File: config.mk
export PLATFORM = ihp-sg13g2
export DESIGN_NAME = hazard_fwd_unit
export DESIGN_NICKNAME = d
export VERILOG_FILES = /design/src/rtl/hazard_fwd_unit.sv
export SDC_FILE = /design/constraint.sdc
export NUM_CORES = 1
export LEC_CHECK = 0
export BUFFER_PORTS_ARGS = -buffer_cell sg13g2_buf_2
export CORE_ASPECT_RATIO = 0.6
export CORE_MARGIN = 17
export CORE_UTILIZATION = 40
export CTS_CLUSTER_SIZE = 6
export DETAILED_ROUTE_END_ITERATION = 6
export MAX_ROUTING_LAYER = Metal4
export PLACE_DENSITY = 0.73
export SLEW_MARGIN = 20
export SYNTH_ARGS = -nofsm -noshare
export SYNTH_HDL_FRONTEND = slang
export SYNTH_SLANG_ARGS = --single-unit
File: constraint.sdc
create_clock -name clk -period 2.3 [get_ports clk]
set_input_delay 0.345 -clock clk [delete_from_list [all_inputs] [get_ports clk]]
set_output_delay 0.345 -clock clk [all_outputs]
set_load 0.01 [all_outputs]
File: src/rtl/hazard_fwd_unit.sv
// Decode-stage hazard detection and EX operand-forwarding select generation.
// Tracks EX/MEM destination registers and raises a one-cycle load-use stall.
module hazard_fwd_unit #(
    parameter int REG_AW = 5,
    parameter int CNT_W  = 16
) (
    input  logic              clk,
    input  logic              rst,
    input  logic              id_valid,
    input  logic [REG_AW-1:0] id_rs,
    input  logic [REG_AW-1:0] id_rt,
    input  logic              id_use_rs,
    input  logic              id_use_rt,
    input  logic [REG_AW-1:0] id_dst,
    input  logic              id_regwrite,
    input  logic              id_memread,
    input  logic              flush,
    output logic              stall,
    output logic [1:0]        fwd_a_sel,
    output logic [1:0]        fwd_b_sel,
    output logic              ex_bubble,
    output logic [CNT_W-1:0]  stall_cnt
);

    localparam logic [1:0] SEL_RF  = 2'b00;
    localparam logic [1:0] SEL_WB  = 2'b01;
    localparam logic [1:0] SEL_MEM = 2'b10;

    logic              ex_v_q, ex_wr_q, ex_ld_q;
    logic [REG_AW-1:0] ex_dst_q;
    logic              mem_v_q, mem_wr_q;
    logic [REG_AW-1:0] mem_dst_q;

    logic              ex_v_d;
    logic [1:0]        fwd_a_d, fwd_b_d;
    logic [1:0]        fwd_a_q, fwd_b_q;
    logic              bubble_d, bubble_q;
    logic [CNT_W-1:0]  cnt_d, cnt_q;

    logic              ex_match_a, ex_match_b;
    logic              mem_match_a, mem_match_b;
    logic              haz_a, haz_b;
    logic [1:0]        sel_a, sel_b;
    logic              load_sel;

    // Register 0 is hard-wired, so it never has a producer.
    always_comb begin
        ex_match_a  = id_use_rs && ex_v_q && ex_wr_q
                      && (ex_dst_q == id_rs) && (id_rs != '0);
        ex_match_b  = id_use_rt && ex_v_q && ex_wr_q
                      && (ex_dst_q == id_rt) && (id_rt != '0);
        mem_match_a = id_use_rs && mem_v_q && mem_wr_q
                      && (mem_dst_q == id_rs) && (id_rs != '0);
        mem_match_b = id_use_rt && mem_v_q && mem_wr_q
                      && (mem_dst_q == id_rt) && (id_rt != '0);
    end

    always_comb begin
        haz_a = ex_match_a && ex_ld_q;
        haz_b = ex_match_b && ex_ld_q;
    end

    // The EX producer is newer than the MEM producer and takes priority.
    always_comb begin
        sel_a = SEL_RF;
        if (ex_match_a)       sel_a = SEL_MEM;
        else if (mem_match_a) sel_a = SEL_WB;
    end

    always_comb begin
        sel_b = SEL_RF;
        if (ex_match_b)       sel_b = SEL_MEM;
        else if (mem_match_b) sel_b = SEL_WB;
    end

    assign stall = id_valid && !flush && (haz_a || haz_b);

    always_comb begin
        load_sel = id_valid && !flush && !stall;
        ex_v_d   = load_sel;
        bubble_d = !load_sel;
        fwd_a_d  = load_sel ? sel_a : SEL_RF;
        fwd_b_d  = load_sel ? sel_b : SEL_RF;
    end

    always_comb begin
        cnt_d = cnt_q;
        if (stall && (cnt_q != '1)) begin
            cnt_d = cnt_q + 1'b1;
        end
    end

    always_ff @(posedge clk or posedge rst) begin
        if (rst) begin
            ex_v_q    <= 1'b0;
            ex_wr_q   <= 1'b0;
            ex_ld_q   <= 1'b0;
            ex_dst_q  <= '0;
            mem_v_q   <= 1'b0;
            mem_wr_q  <= 1'b0;
            mem_dst_q <= '0;
        end else begin
            ex_v_q    <= ex_v_d;
            ex_wr_q   <= id_regwrite;
            ex_ld_q   <= id_memread;
            ex_dst_q  <= id_dst;
            mem_v_q   <= ex_v_q;
            mem_wr_q  <= ex_wr_q;
            mem_dst_q <= ex_dst_q;
        end
    end

    always_ff @(posedge clk or posedge rst) begin
        if (rst) begin
            fwd_a_q  <= SEL_RF;
            fwd_b_q  <= SEL_RF;
            bubble_q <= 1'b1;
            cnt_q    <= '0;
        end else begin
            fwd_a_q  <= fwd_a_d;
            fwd_b_q  <= fwd_b_d;
            bubble_q <= bubble_d;
            cnt_q    <= cnt_d;
        end
    end

    assign fwd_a_sel = fwd_a_q;
    assign fwd_b_sel = fwd_b_q;
    assign ex_bubble = bubble_q;
    assign stall_cnt = cnt_q;

endmodule

==> impl_metrics.csv, run 1 <==
group,metric,value,unit
yosys,post_synthesis_cell_area,3120,sq um
timing,finalWorstPathRequiredPeriod,1.61,ns
yosys,synth.most_common_cell,"dfrbpq_1",
timing,finalClockSkew,0.00444,ns
setup_path,number_of_buffers_and_inverters_on_the_critical_path,2,
yosys,post-synth-top-area-cell,"dfrbpq_1",
setup_path,reg2reg_depth,7,
detailed_routing,drc_markers,0,
place,place.detailed.instances,203,
global_route,grt_pass1_wl,8830,microns
yosys,yosys_warnings,1,
setup_path,setup.worst_path.start,"id_rs[1]",
cts,h_tree_levels,3,
yosys,synthesis.instances,154,
yosys,commonest_cells_in_the_netlist,"36 x dfrbpq_1, 23 x xor2_1, 12 x nand2_1",
power,power.combinational.fraction,4.8,%
power,cell_leakage_power,245,nW
place,post-dp-hpwl,4540,microns
power,clock_group_share_of_total_power,24.4,%
setup_path,r2r_setup_slk,0.76,ns
setup_path,worstPathCellList,"buf_2, nor4_1, a221oi_1, a22oi_1, nor2_1, buf_2",
die,chip_height,102,microns
cts,worst_skew_pair_latency,0.22,ns
setup_path,category_of_the_worst_setup_path_launch_point,"primary input",
setup_path,cp_top_family,"compound AO/OA/AOI/OAI gates",
power,cellInternalPower,0.00102,W
detailed_routing,route.detailed.vias_per_inst,5.98,
global_route,grt_remaining_overflow,0,
cts,worst_setup_hold_path_clk_slew,0.04,ns
yosys,ys_top_cells_by_area,"dfrbpq_1 57%, xor2_1 11%, nor4_2 4.9%",
detailed_routing,first_iter_violations,57,
layout,area_delta_synth_final,17.9,%
yosys,ys.flop_type,"dfrbpq_1",
setup_path,worst_ep_required_time,1.96,ns
cts,postCtsSetupRepairBufs,0,
setup_path,slowest_delay,0.24,ns
place,portBuffers,44,
layout,layout-drive-gt1-share,28.2,%
detailed_routing,drtPass1Iterations,4,
die,die_width,148,microns
die,top_level_ports,45,
setup_path,timing_worst_setup_path_type,"in -> out",
global_route,grt_max_degree,9,
timing,unrepaired_setup_endpoints_after_global_routing,"no",
detailed_routing,routed-wl-metal4,17,microns
detailed_routing,metal3_wl_post_dr,2770,microns
setup_path,worstPathArrival,1.27,ns
yosys,synthDominantCellAreaShare,56.6,%
cts,cts_hold_buf,0,
timing,maxSlewViolCount,0,
setup_path,launch_point_of_the_worst_reg_to_reg_path,"ex_dst_q[2]",
detailed_routing,routed-via-count,1292,
die,initial_standard_cell_utilization_of_the_core,42.8,%
cts,cts.repair.resized,0,
setup_path,cell_repeated_most_along_the_worst_path,"buf_2",
timing,fmax,620,MHz
layout,antenna_cells_inserted,0,
die,floorplan.die_area,15100,sq um
layout,fin_nets,237,
detailed_routing,routed_wirelength,5680,microns
timing,worst-slew-pin-transition,0.264,ns
cts,cts_inserted_buffers,9,
power,seq_power_share,70.8,%
cts,cts_tree,"built",
yosys,synthMuxAreaShare,1.16,%
place,place.gp.congestion,0.594,
die,core,7280,sq um
power,total_net_switching_power,0.000183,W
worst_hold_path,hold_depth,1,
yosys,post_synth.cell_area_avg,20.2,sq um
worst_hold_path,hold_class,"in -> reg",
setup_path,worst_path_max_fanout,5,
timing,finalSetupTns,0,ns
setup_path,critical_path_cell_count,6,
global_route,number_of_antenna_violations_at_the_first_check_in_global_routing,0,
worst_hold_path,holdPathEnd,"ex_dst_q[2]",
detailed_routing,postRouteAntennaNets,0,
detailed_routing,metal2_length,2890,microns
power,powerDensity,327,nW/um^2
run,cap_violations,0,
timing,finalSetupViolations,0,
timing,drv_fanout,0,
yosys,post_synth_num_cell_types,25,
detailed_routing,wl_per_cell,26.3,microns
yosys,combinational_family_with_the_most_area_after_synthesis,"simple AND/OR/NAND/NOR gates",
timing,layout_worst_path_cycle_share,70.1,%
timing,final_hold_slack,0.209,ns
yosys,post_synthesis_share_of_cell_area_spent_on_and_or_nand_and_nor_gates,22.4,%
run_status,outcome,"complete, no violations",
yosys,synth_compound_gate_area_share,1.98,%
die,well_tap_count,0,
yosys,yosys_register_bits,36,
die,placementRows,17,
timing,max_slew_margin,89.5,%
worst_hold_path,min-delay-start,"id_dst[2]",
yosys,synth.net_count,177,
global_route,first_global_vias,1379,
setup_path,critical_path.slowest_cell,"nor4_1",
yosys,seq_total_area_yosys,56.6,%
setup_path,r2r_end,"stall_cnt[1]",
layout,finalCoreUtilization,50.5,%
yosys,synth_xor_area_share,14.4,%
cts,cts.path.max_buffers,2,
cts,clock_sinks,36,
global_route,globalRouteTotalUtil,7.45,%
cts,cts_root_buf,"buf_4",
setup_path,end_kind,"output port",
timing,hold_viol,0,
layout,final_cells,216,
power,power.share.switching,15.3,%
power,power.ir.vdd_worst,3.60,mV
worst reg2reg max path: cells and delay by family, from the launching register on:
kind	cells	stage delay (ns)
AND/OR/NAND/NOR	2	0.31
flip-flops	1	0.22
AO/OA/AOI/OAI	2	0.40
buffers and inverters	2	0.36
XOR/XNOR	1	0.14
sequential cells by signal, indices dropped and copies added (netlist names):
register,cells
fwd_b_sel,2
ex_v_q,1
ex_ld_q,1
ex_wr_q,1
ex_dst_q,5
ex_bubble,1
stall_cnt,16
fwd_a_sel,2
mem_wr_q,1
mem_v_q,1
mem_dst_q,5
routing by layer:
metal | GRT usage, % | up-vias | share of wire, %
Metal5 | - | - | 0
Metal4 | 0 | 0 | 0.30
Metal3 | 9.54 | 10 | 49
Metal2 | 12.2 | 596 | 51
Metal1 | - | 686 | -
kinds of logic after synthesis:
family / count (synthesis)
mux: 2
simple gates: 67
flops: 36
xor+xnor: 31
buf+inv: 13
compound gates: 5
power groups by stage:
stage                     sequential, W  clock, W  combinational, W
after CTS                      0.000850  0.000300         0.0000576
after global placement         0.000859         0         0.0000571
after floorplan                0.000858         0         0.0000312
final                          0.000850  0.000293         0.0000577
after global routing           0.000850  0.000330         0.0000640
after detailed placement       0.000860         0         0.0000573
final cells by class:
type / instances / area [sq um]
clock inverter: 4 / 21.8
timing repair buffer: 52 / 457
multi-input combinational: 105 / 1250
clock buffer: 9 / 131
inverter: 10 / 54.4
fill: 408 / 3610
sequential: 36 / 1760
layout by cell type (no fill, tap or decap), types with 5 or more instances in the layout:
cell type | netlist | layout
xnor2_1 | 8 | 8
nor2_1 | 7 | 7
xor2_1 | 23 | 23
nor4_1 | 9 | 9
nand4_1 | 5 | 5
nor4_2 | 7 | 7
buf_4 | 2 | 9
nand2_1 | 12 | 12
inv_1 | 10 | 14
nor3_1 | 8 | 8
dfrbpq_1 | 36 | 36
nand3_1 | 10 | 10
buf_1 | 0 | 8
buf_2 | 0 | 44
stage by stage:
| stage | setup slack, ns | total power [W] | cell area, sq um |
|---|---|---|---|
| final | 0.688 | 0.00120 | 3670 |
| after floorplan | 0.934 | 0.000889 | 3120 |
| after global placement | 0.613 | 0.000916 | 3520 |
| after detailed placement | 0.547 | 0.000917 | 3520 |
| after global routing | 0.585 | 0.00124 | 3670 |
| after CTS | 0.720 | 0.00121 | 3670 |
worst max path at each step:
stage	endpoint	slack, ns
6_report	stall	0.69
4_1_cts	stall	0.72
5_1_grt	stall	0.58
3_5_place_dp	stall_cnt[2]	0.55
2_1_floorplan	stall	0.93
3_3_place_gp	stall_cnt[1]	0.61
No activity file was read; power rests on OpenSTA's default activity.
==> run 2, diff against run 1 <==
==> constraint.sdc (replaced) <==
create_clock -name clk -period 1.6 [get_ports clk]
set_input_delay 0.24 -clock clk [delete_from_list [all_inputs] [get_ports clk]]
set_output_delay 0.24 -clock clk [all_outputs]
set_load 0.01 [all_outputs]
==> run 2 against run 1 <==
- final area increased by 0.69%
- worst setup slack got worse by 0.56 ns
- combinational power increased by 45%
- critical endpoint unchanged
==> impl_metrics.csv, run 2 (same netlist as run 1, synthesis figures left out) <==
group,metric,value,unit
detailed_routing,wl_per_cell,25.5,microns
place,post-dp-hpwl,4490,microns
timing,hold_viol,0,
place,portBuffers,44,
cts,cts_hold_buf,0,
layout,layout_commonest_cell,"buf_2",
cts,cts_root_buf,"buf_4",
layout,largest_register_ffs,16,
cts,worst_setup_hold_path_clk_slew,0.04,ns
die,core,7280,sq um
timing,drv_fanout,0,
global_route,first_global_vias,1414,
worst_hold_path,hold_class,"in -> reg",
cts,postCtsSetupRepairBufs,0,
timing,layout_worst_path_cycle_share,91.9,%
setup_path,worstPathArrival,1.23,ns
die,chip_height,102,microns
timing,finalSetupViolations,0,
setup_path,r2r_setup_slk,0.20,ns
detailed_routing,routed_wirelength,5580,microns
run,cap_violations,0,
layout,layout.filler_cells,407,
setup_path,end_kind,"output port",
run_status,outcome,"complete, no violations",
layout,area_delta_synth_final,18.7,%
cts,clock_sinks,36,
layout,area_of_the_multi_input_gates,1250,sq um
timing,max_slew_margin,87.3,%
setup_path,category_of_the_worst_setup_path_launch_point,"primary input",
detailed_routing,drtPass1Iterations,4,
die,initial_standard_cell_utilization_of_the_core,42.8,%
die,top_level_ports,45,
timing,unrepaired_setup_endpoints_after_global_routing,"no",
setup_path,timing_worst_setup_path_type,"in -> out",
timing,finalClockSkew,0.00570,ns
cts,cts_inserted_buffers,9,
global_route,grt_remaining_overflow,0,
layout,area.sequential,1760,sq um
place,place.gp.congestion,0.573,
timing,worst-slew-pin-transition,0.319,ns
setup_path,setup.worst_path.start,"id_rs[1]",
die,die_width,148,microns
die,placementRows,17,
die,well_tap_count,0,
setup_path,worst_path_max_fanout,7,
timing,finalWorstPathRequiredPeriod,1.47,ns
global_route,globalRouteTotalUtil,7.49,%
timing,maxSlewViolCount,0,
cts,worst_skew_pair_latency,0.22,ns
detailed_routing,first_iter_violations,41,
layout,layout-drive-gt1-share,28.8,%
detailed_routing,drc_markers,0,
detailed_routing,route.detailed.vias_per_inst,5.81,
global_route,grt_max_degree,9,
detailed_routing,routed-via-count,1272,
power,cell_leakage_power,243,nW
die,floorplan.die_area,15100,sq um
setup_path,r2r_end,"stall_cnt[14]",
setup_path,worst_ep_required_time,1.36,ns
global_route,number_of_antenna_violations_at_the_first_check_in_global_routing,0,
layout,antenna_cells_inserted,0,
cts,cts.path.max_buffers,2,
setup_path,reg2reg_depth,6,
power,power.ir.vdd_worst,6.02,mV
detailed_routing,metal2_length,2890,microns
layout,mostFrequentLayoutCells,"46 x buf_2, 36 x dfrbpq_1, 23 x xor2_1",
timing,finalSetupTns,0,ns
power,powerDensity,466,nW/um^2
setup_path,timing.critical_path.to,"stall",
detailed_routing,metal3_wl_post_dr,2650,microns
timing,fmax,680,MHz
cts,cts_tree,"built",
global_route,grt_pass1_wl,9160,microns
detailed_routing,routed-wl-metal4,40,microns
cts,h_tree_levels,3,
setup_path,launch_point_of_the_worst_reg_to_reg_path,"ex_dst_q[2]",
power,power,0.00172,W
detailed_routing,postRouteAntennaNets,0,
cts,cts.repair.resized,0,
layout,fin_nets,240,
## run 2: changes by cell type in the layout (fill, tap and decap cells not counted), sizes merged
cell	change
buf	+3
## run 2: layer usage
| layer | share of wire [%] | GRT usage, % | up-vias |
|---|---|---|---|
| Metal1 | - | - | 689 |
| Metal2 | 52 | 12.5 | 571 |
| Metal3 | 48 | 9.42 | 12 |
| Metal4 | 0.72 | 0 | 0 |
| Metal5 | 0 | - | - |
## run 2: worst min-delay path by stage
| stage | start | endpoint | slack, ns | depth (start not counted) |
|---|---|---|---|---|
| 5_1_grt | id_dst[4] | ex_dst_q[4] | 0.07 | 1 |
| 4_1_cts | id_dst[2] | ex_dst_q[2] | 0.09 | 1 |
| 2_1_floorplan | ex_wr_q | mem_wr_q | 0.20 | 0 |
| 3_5_place_dp | ex_v_q | mem_v_q | 0.22 | 0 |
| 3_3_place_gp | ex_v_q | mem_v_q | 0.21 | 0 |
| 6_report | id_dst[2] | ex_dst_q[2] | 0.10 | 1 |
## run 2: critical path: stages
cell      delay, ns
buf_2          0.08
nor4_1         0.24
a221oi_1       0.17
a22oi_1        0.29
nor2_1         0.11
buf_2          0.11
## run 2: power by group
part            total, W  internal (W)  switching [W]
combinational  0.0000835     0.0000384      0.0000451
sequential       0.00122       0.00121      0.0000112
clock           0.000419      0.000213       0.000205
total            0.00172       0.00146       0.000262
## run 2: area by class of cell
type,count,share of cell area [%]
clock buffers,9,3.53
clock inverters,4,0.589
inverters,10,1.47
multi-input cells,105,33.7
flip-flops and latches,36,47.7
repair buffers,55,13.0
## run 2: through the flow
| stage | cells | instance area, sq um | setup WS, ns | util, % | hold WS, ns |
|---|---|---|---|---|---|
| floorplan | 154 | 3120 | 0.442 | - | 0.203 |
| global placement | 206 | 3550 | 0.136 | 48.7 | 0.215 |
| detailed placement | 206 | 3550 | 0.0674 | 48.7 | 0.217 |
| CTS | 219 | 3700 | 0.120 | 50.8 | 0.0891 |
| global route | 219 | 3700 | 0.0409 | 50.8 | 0.0678 |
| finish | 219 | 3700 | 0.129 | 50.8 | 0.101 |
==> run 3, diff against run 2 <==
--- a/config.mk
+++ b/config.mk
@@ -9,6 +9,7 @@
 export CORE_ASPECT_RATIO = 0.6
 export CORE_MARGIN = 17
 export CORE_UTILIZATION = 40
+export CTS_BUF_LIST = sg13g2_buf_8
 export CTS_CLUSTER_SIZE = 6
 export DETAILED_ROUTE_END_ITERATION = 6
 export MAX_ROUTING_LAYER = Metal4
==> run 3 against run 2 <==
- core utilization grew 1.1 points
- clock power grew 57%
- worst hold slack gained 0.056 ns
- cell count is the same
- clock skew shrank 0.0027 ns
- critical path depth is the same
- clock-buffer cell count is the same
- final area grew 2.2%
- global-route usage shrank 0.064 points
- critical path type unchanged
==> impl_metrics.csv, run 3 (same netlist as run 1, synthesis figures left out) <==
group,metric,value,unit
run_status,outcome,"complete, no violations",
cts,cts.path.max_buffers,2,
setup_path,critical_path.slowest_cell,"a22oi_1",
power,cell_leakage_power,242,nW
die,core,7280,sq um
detailed_routing,routed_wirelength,5570,microns
place,place.gp.congestion,0.573,
timing,hold_viol,0,
cts,clock_sinks,36,
cts,h_tree_levels,3,
cts,cts_root_buf,"buf_8",
place,post-dp-hpwl,4490,microns
setup_path,worst_path_max_fanout,7,
cts,postCtsSetupRepairBufs,0,
setup_path,worstPathCellList,"buf_2, nor4_1, a221oi_1, a22oi_1, nor2_1, buf_2",
detailed_routing,route.detailed.vias_per_inst,5.81,
worst_hold_path,hold_class,"in -> reg",
timing,max_slew_margin,87.3,%
setup_path,worst_ep_required_time,1.36,ns
timing,drv_fanout,0,
layout,layout_commonest_cell,"buf_2",
die,top_level_ports,45,
detailed_routing,postRouteAntennaNets,0,
timing,unrepaired_setup_endpoints_after_global_routing,"no",
timing,post-route-worst-setup-slack,0.119,ns
cts,cts.repair.resized,0,
die,floorplan.die_area,15100,sq um
detailed_routing,first_iter_violations,46,
global_route,globalRouteTotalUtil,7.43,%
timing,maxSlewViolCount,0,
setup_path,category_of_the_worst_setup_path_launch_point,"primary input",
timing,finalWorstPathRequiredPeriod,1.48,ns
setup_path,number_of_buffers_and_inverters_on_the_critical_path,2,
detailed_routing,routed-wl-metal4,17,microns
setup_path,worstPathArrival,1.24,ns
global_route,number_of_antenna_violations_at_the_first_check_in_global_routing,0,
setup_path,timing_worst_setup_path_type,"in -> out",
cts,cts_inserted_buffers,9,
cts,cts_tree,"built",
layout,mostFrequentLayoutCells,"46 x buf_2, 36 x dfrbpq_1, 23 x xor2_1",
detailed_routing,metal2_length,2930,microns
power,powerDensity,520,nW/um^2
global_route,grt_max_degree,9,
detailed_routing,metal3_wl_post_dr,2630,microns
cts,worst_skew_pair_latency,0.17,ns
global_route,first_global_vias,1413,
detailed_routing,drc_markers,0,
timing,layout_worst_path_cycle_share,92.6,%
die,placementRows,17,
global_route,grt_remaining_overflow,0,
timing,finalSetupTns,0,ns
timing,final_hold_slack,0.157,ns
die,well_tap_count,0,
detailed_routing,drtPass1Iterations,2,
setup_path,cell_repeated_most_along_the_worst_path,"buf_2",
timing,fmax,675,MHz
setup_path,slowest_delay,0.29,ns
place,dpl_worst_slack,0.0674,ns
die,initial_standard_cell_utilization_of_the_core,42.8,%
layout,largest_register_ffs,16,
timing,finalClockSkew,0.00301,ns
layout,fin_nets,240,
cts,worst_setup_hold_path_clk_slew,0.03,ns
power,power.ir.vdd_worst,12.1,mV
global_route,grt_pass1_wl,9090,microns
place,portBuffers,44,
setup_path,end_kind,"output port",
layout,layout-drive-gt1-share,28.8,%
layout,antenna_cells_inserted,0,
detailed_routing,wl_per_cell,25.5,microns
timing,worst-slew-pin-transition,0.319,ns
timing,finalSetupViolations,0,
layout,area_delta_synth_final,21.3,%
die,chip_height,102,microns
run,cap_violations,0,
detailed_routing,routed-via-count,1273,
cts,cts_hold_buf,0,
die,die_width,148,microns
setup_path,cp_top_family,"compound AO/OA/AOI/OAI gates",
[run 3: changes by cell type in the layout (fill, tap and decap cells not counted)]
cell and change:
buf_4 -9, buf_8 +9
[run 3: path summary, 6_finish.rpt]
path	endpoint	cells after the start	slack, ns	startpoint
setup / recovery	stall	6	0.12	id_rs[1]
hold / removal	ex_dst_q[2]	1	0.16	id_dst[2]
setup reg to reg	stall_cnt[14]	6	0.20	ex_dst_q[2]
hold reg to reg	mem_wr_q	0	0.23	ex_wr_q
max in group asynchronous	stall_cnt[15]	3	0.93	rst
min in group asynchronous	ex_dst_q[4]	2	0.40	rst
[run 3: metrics by stage]
stage | instances | instance area (sq um) | util, % | power, W
after floorplan | 154 | 3120 | - | 0.00128
after global placement | 206 | 3550 | 48.7 | 0.00132
after detailed placement | 206 | 3550 | 48.7 | 0.00132
after CTS | 219 | 3780 | 51.9 | 0.00198
after global routing | 219 | 3780 | 51.9 | 0.00204
final | 219 | 3780 | 51.9 | 0.00197
[run 3: layout make-up]
class / instances / area (sq um)
flip-flops and latches: 36 / 1760
clock buffers: 9 / 212
repair buffers: 55 / 483
fillers: 399 / 3500
clock inverters: 4 / 21.8
inverters: 10 / 54.4
multi-input cells: 105 / 1250
[run 3: routing by layer]
layer   vias to the layer above  track usage (%)  share of wire (%)
Metal1                      688                -                  -
Metal2                      579             12.2                 52
Metal3                        6             9.49                 47
Metal4                        0                0               0.30
Metal5                        -                -                  0
[run 3: power by group]
group	internal [W]	total (W)	switching (W)
Sequential	0.00121	0.00123	0.0000112
Clock	0.000419	0.000658	0.000238
Combinational	0.0000384	0.0000833	0.0000448
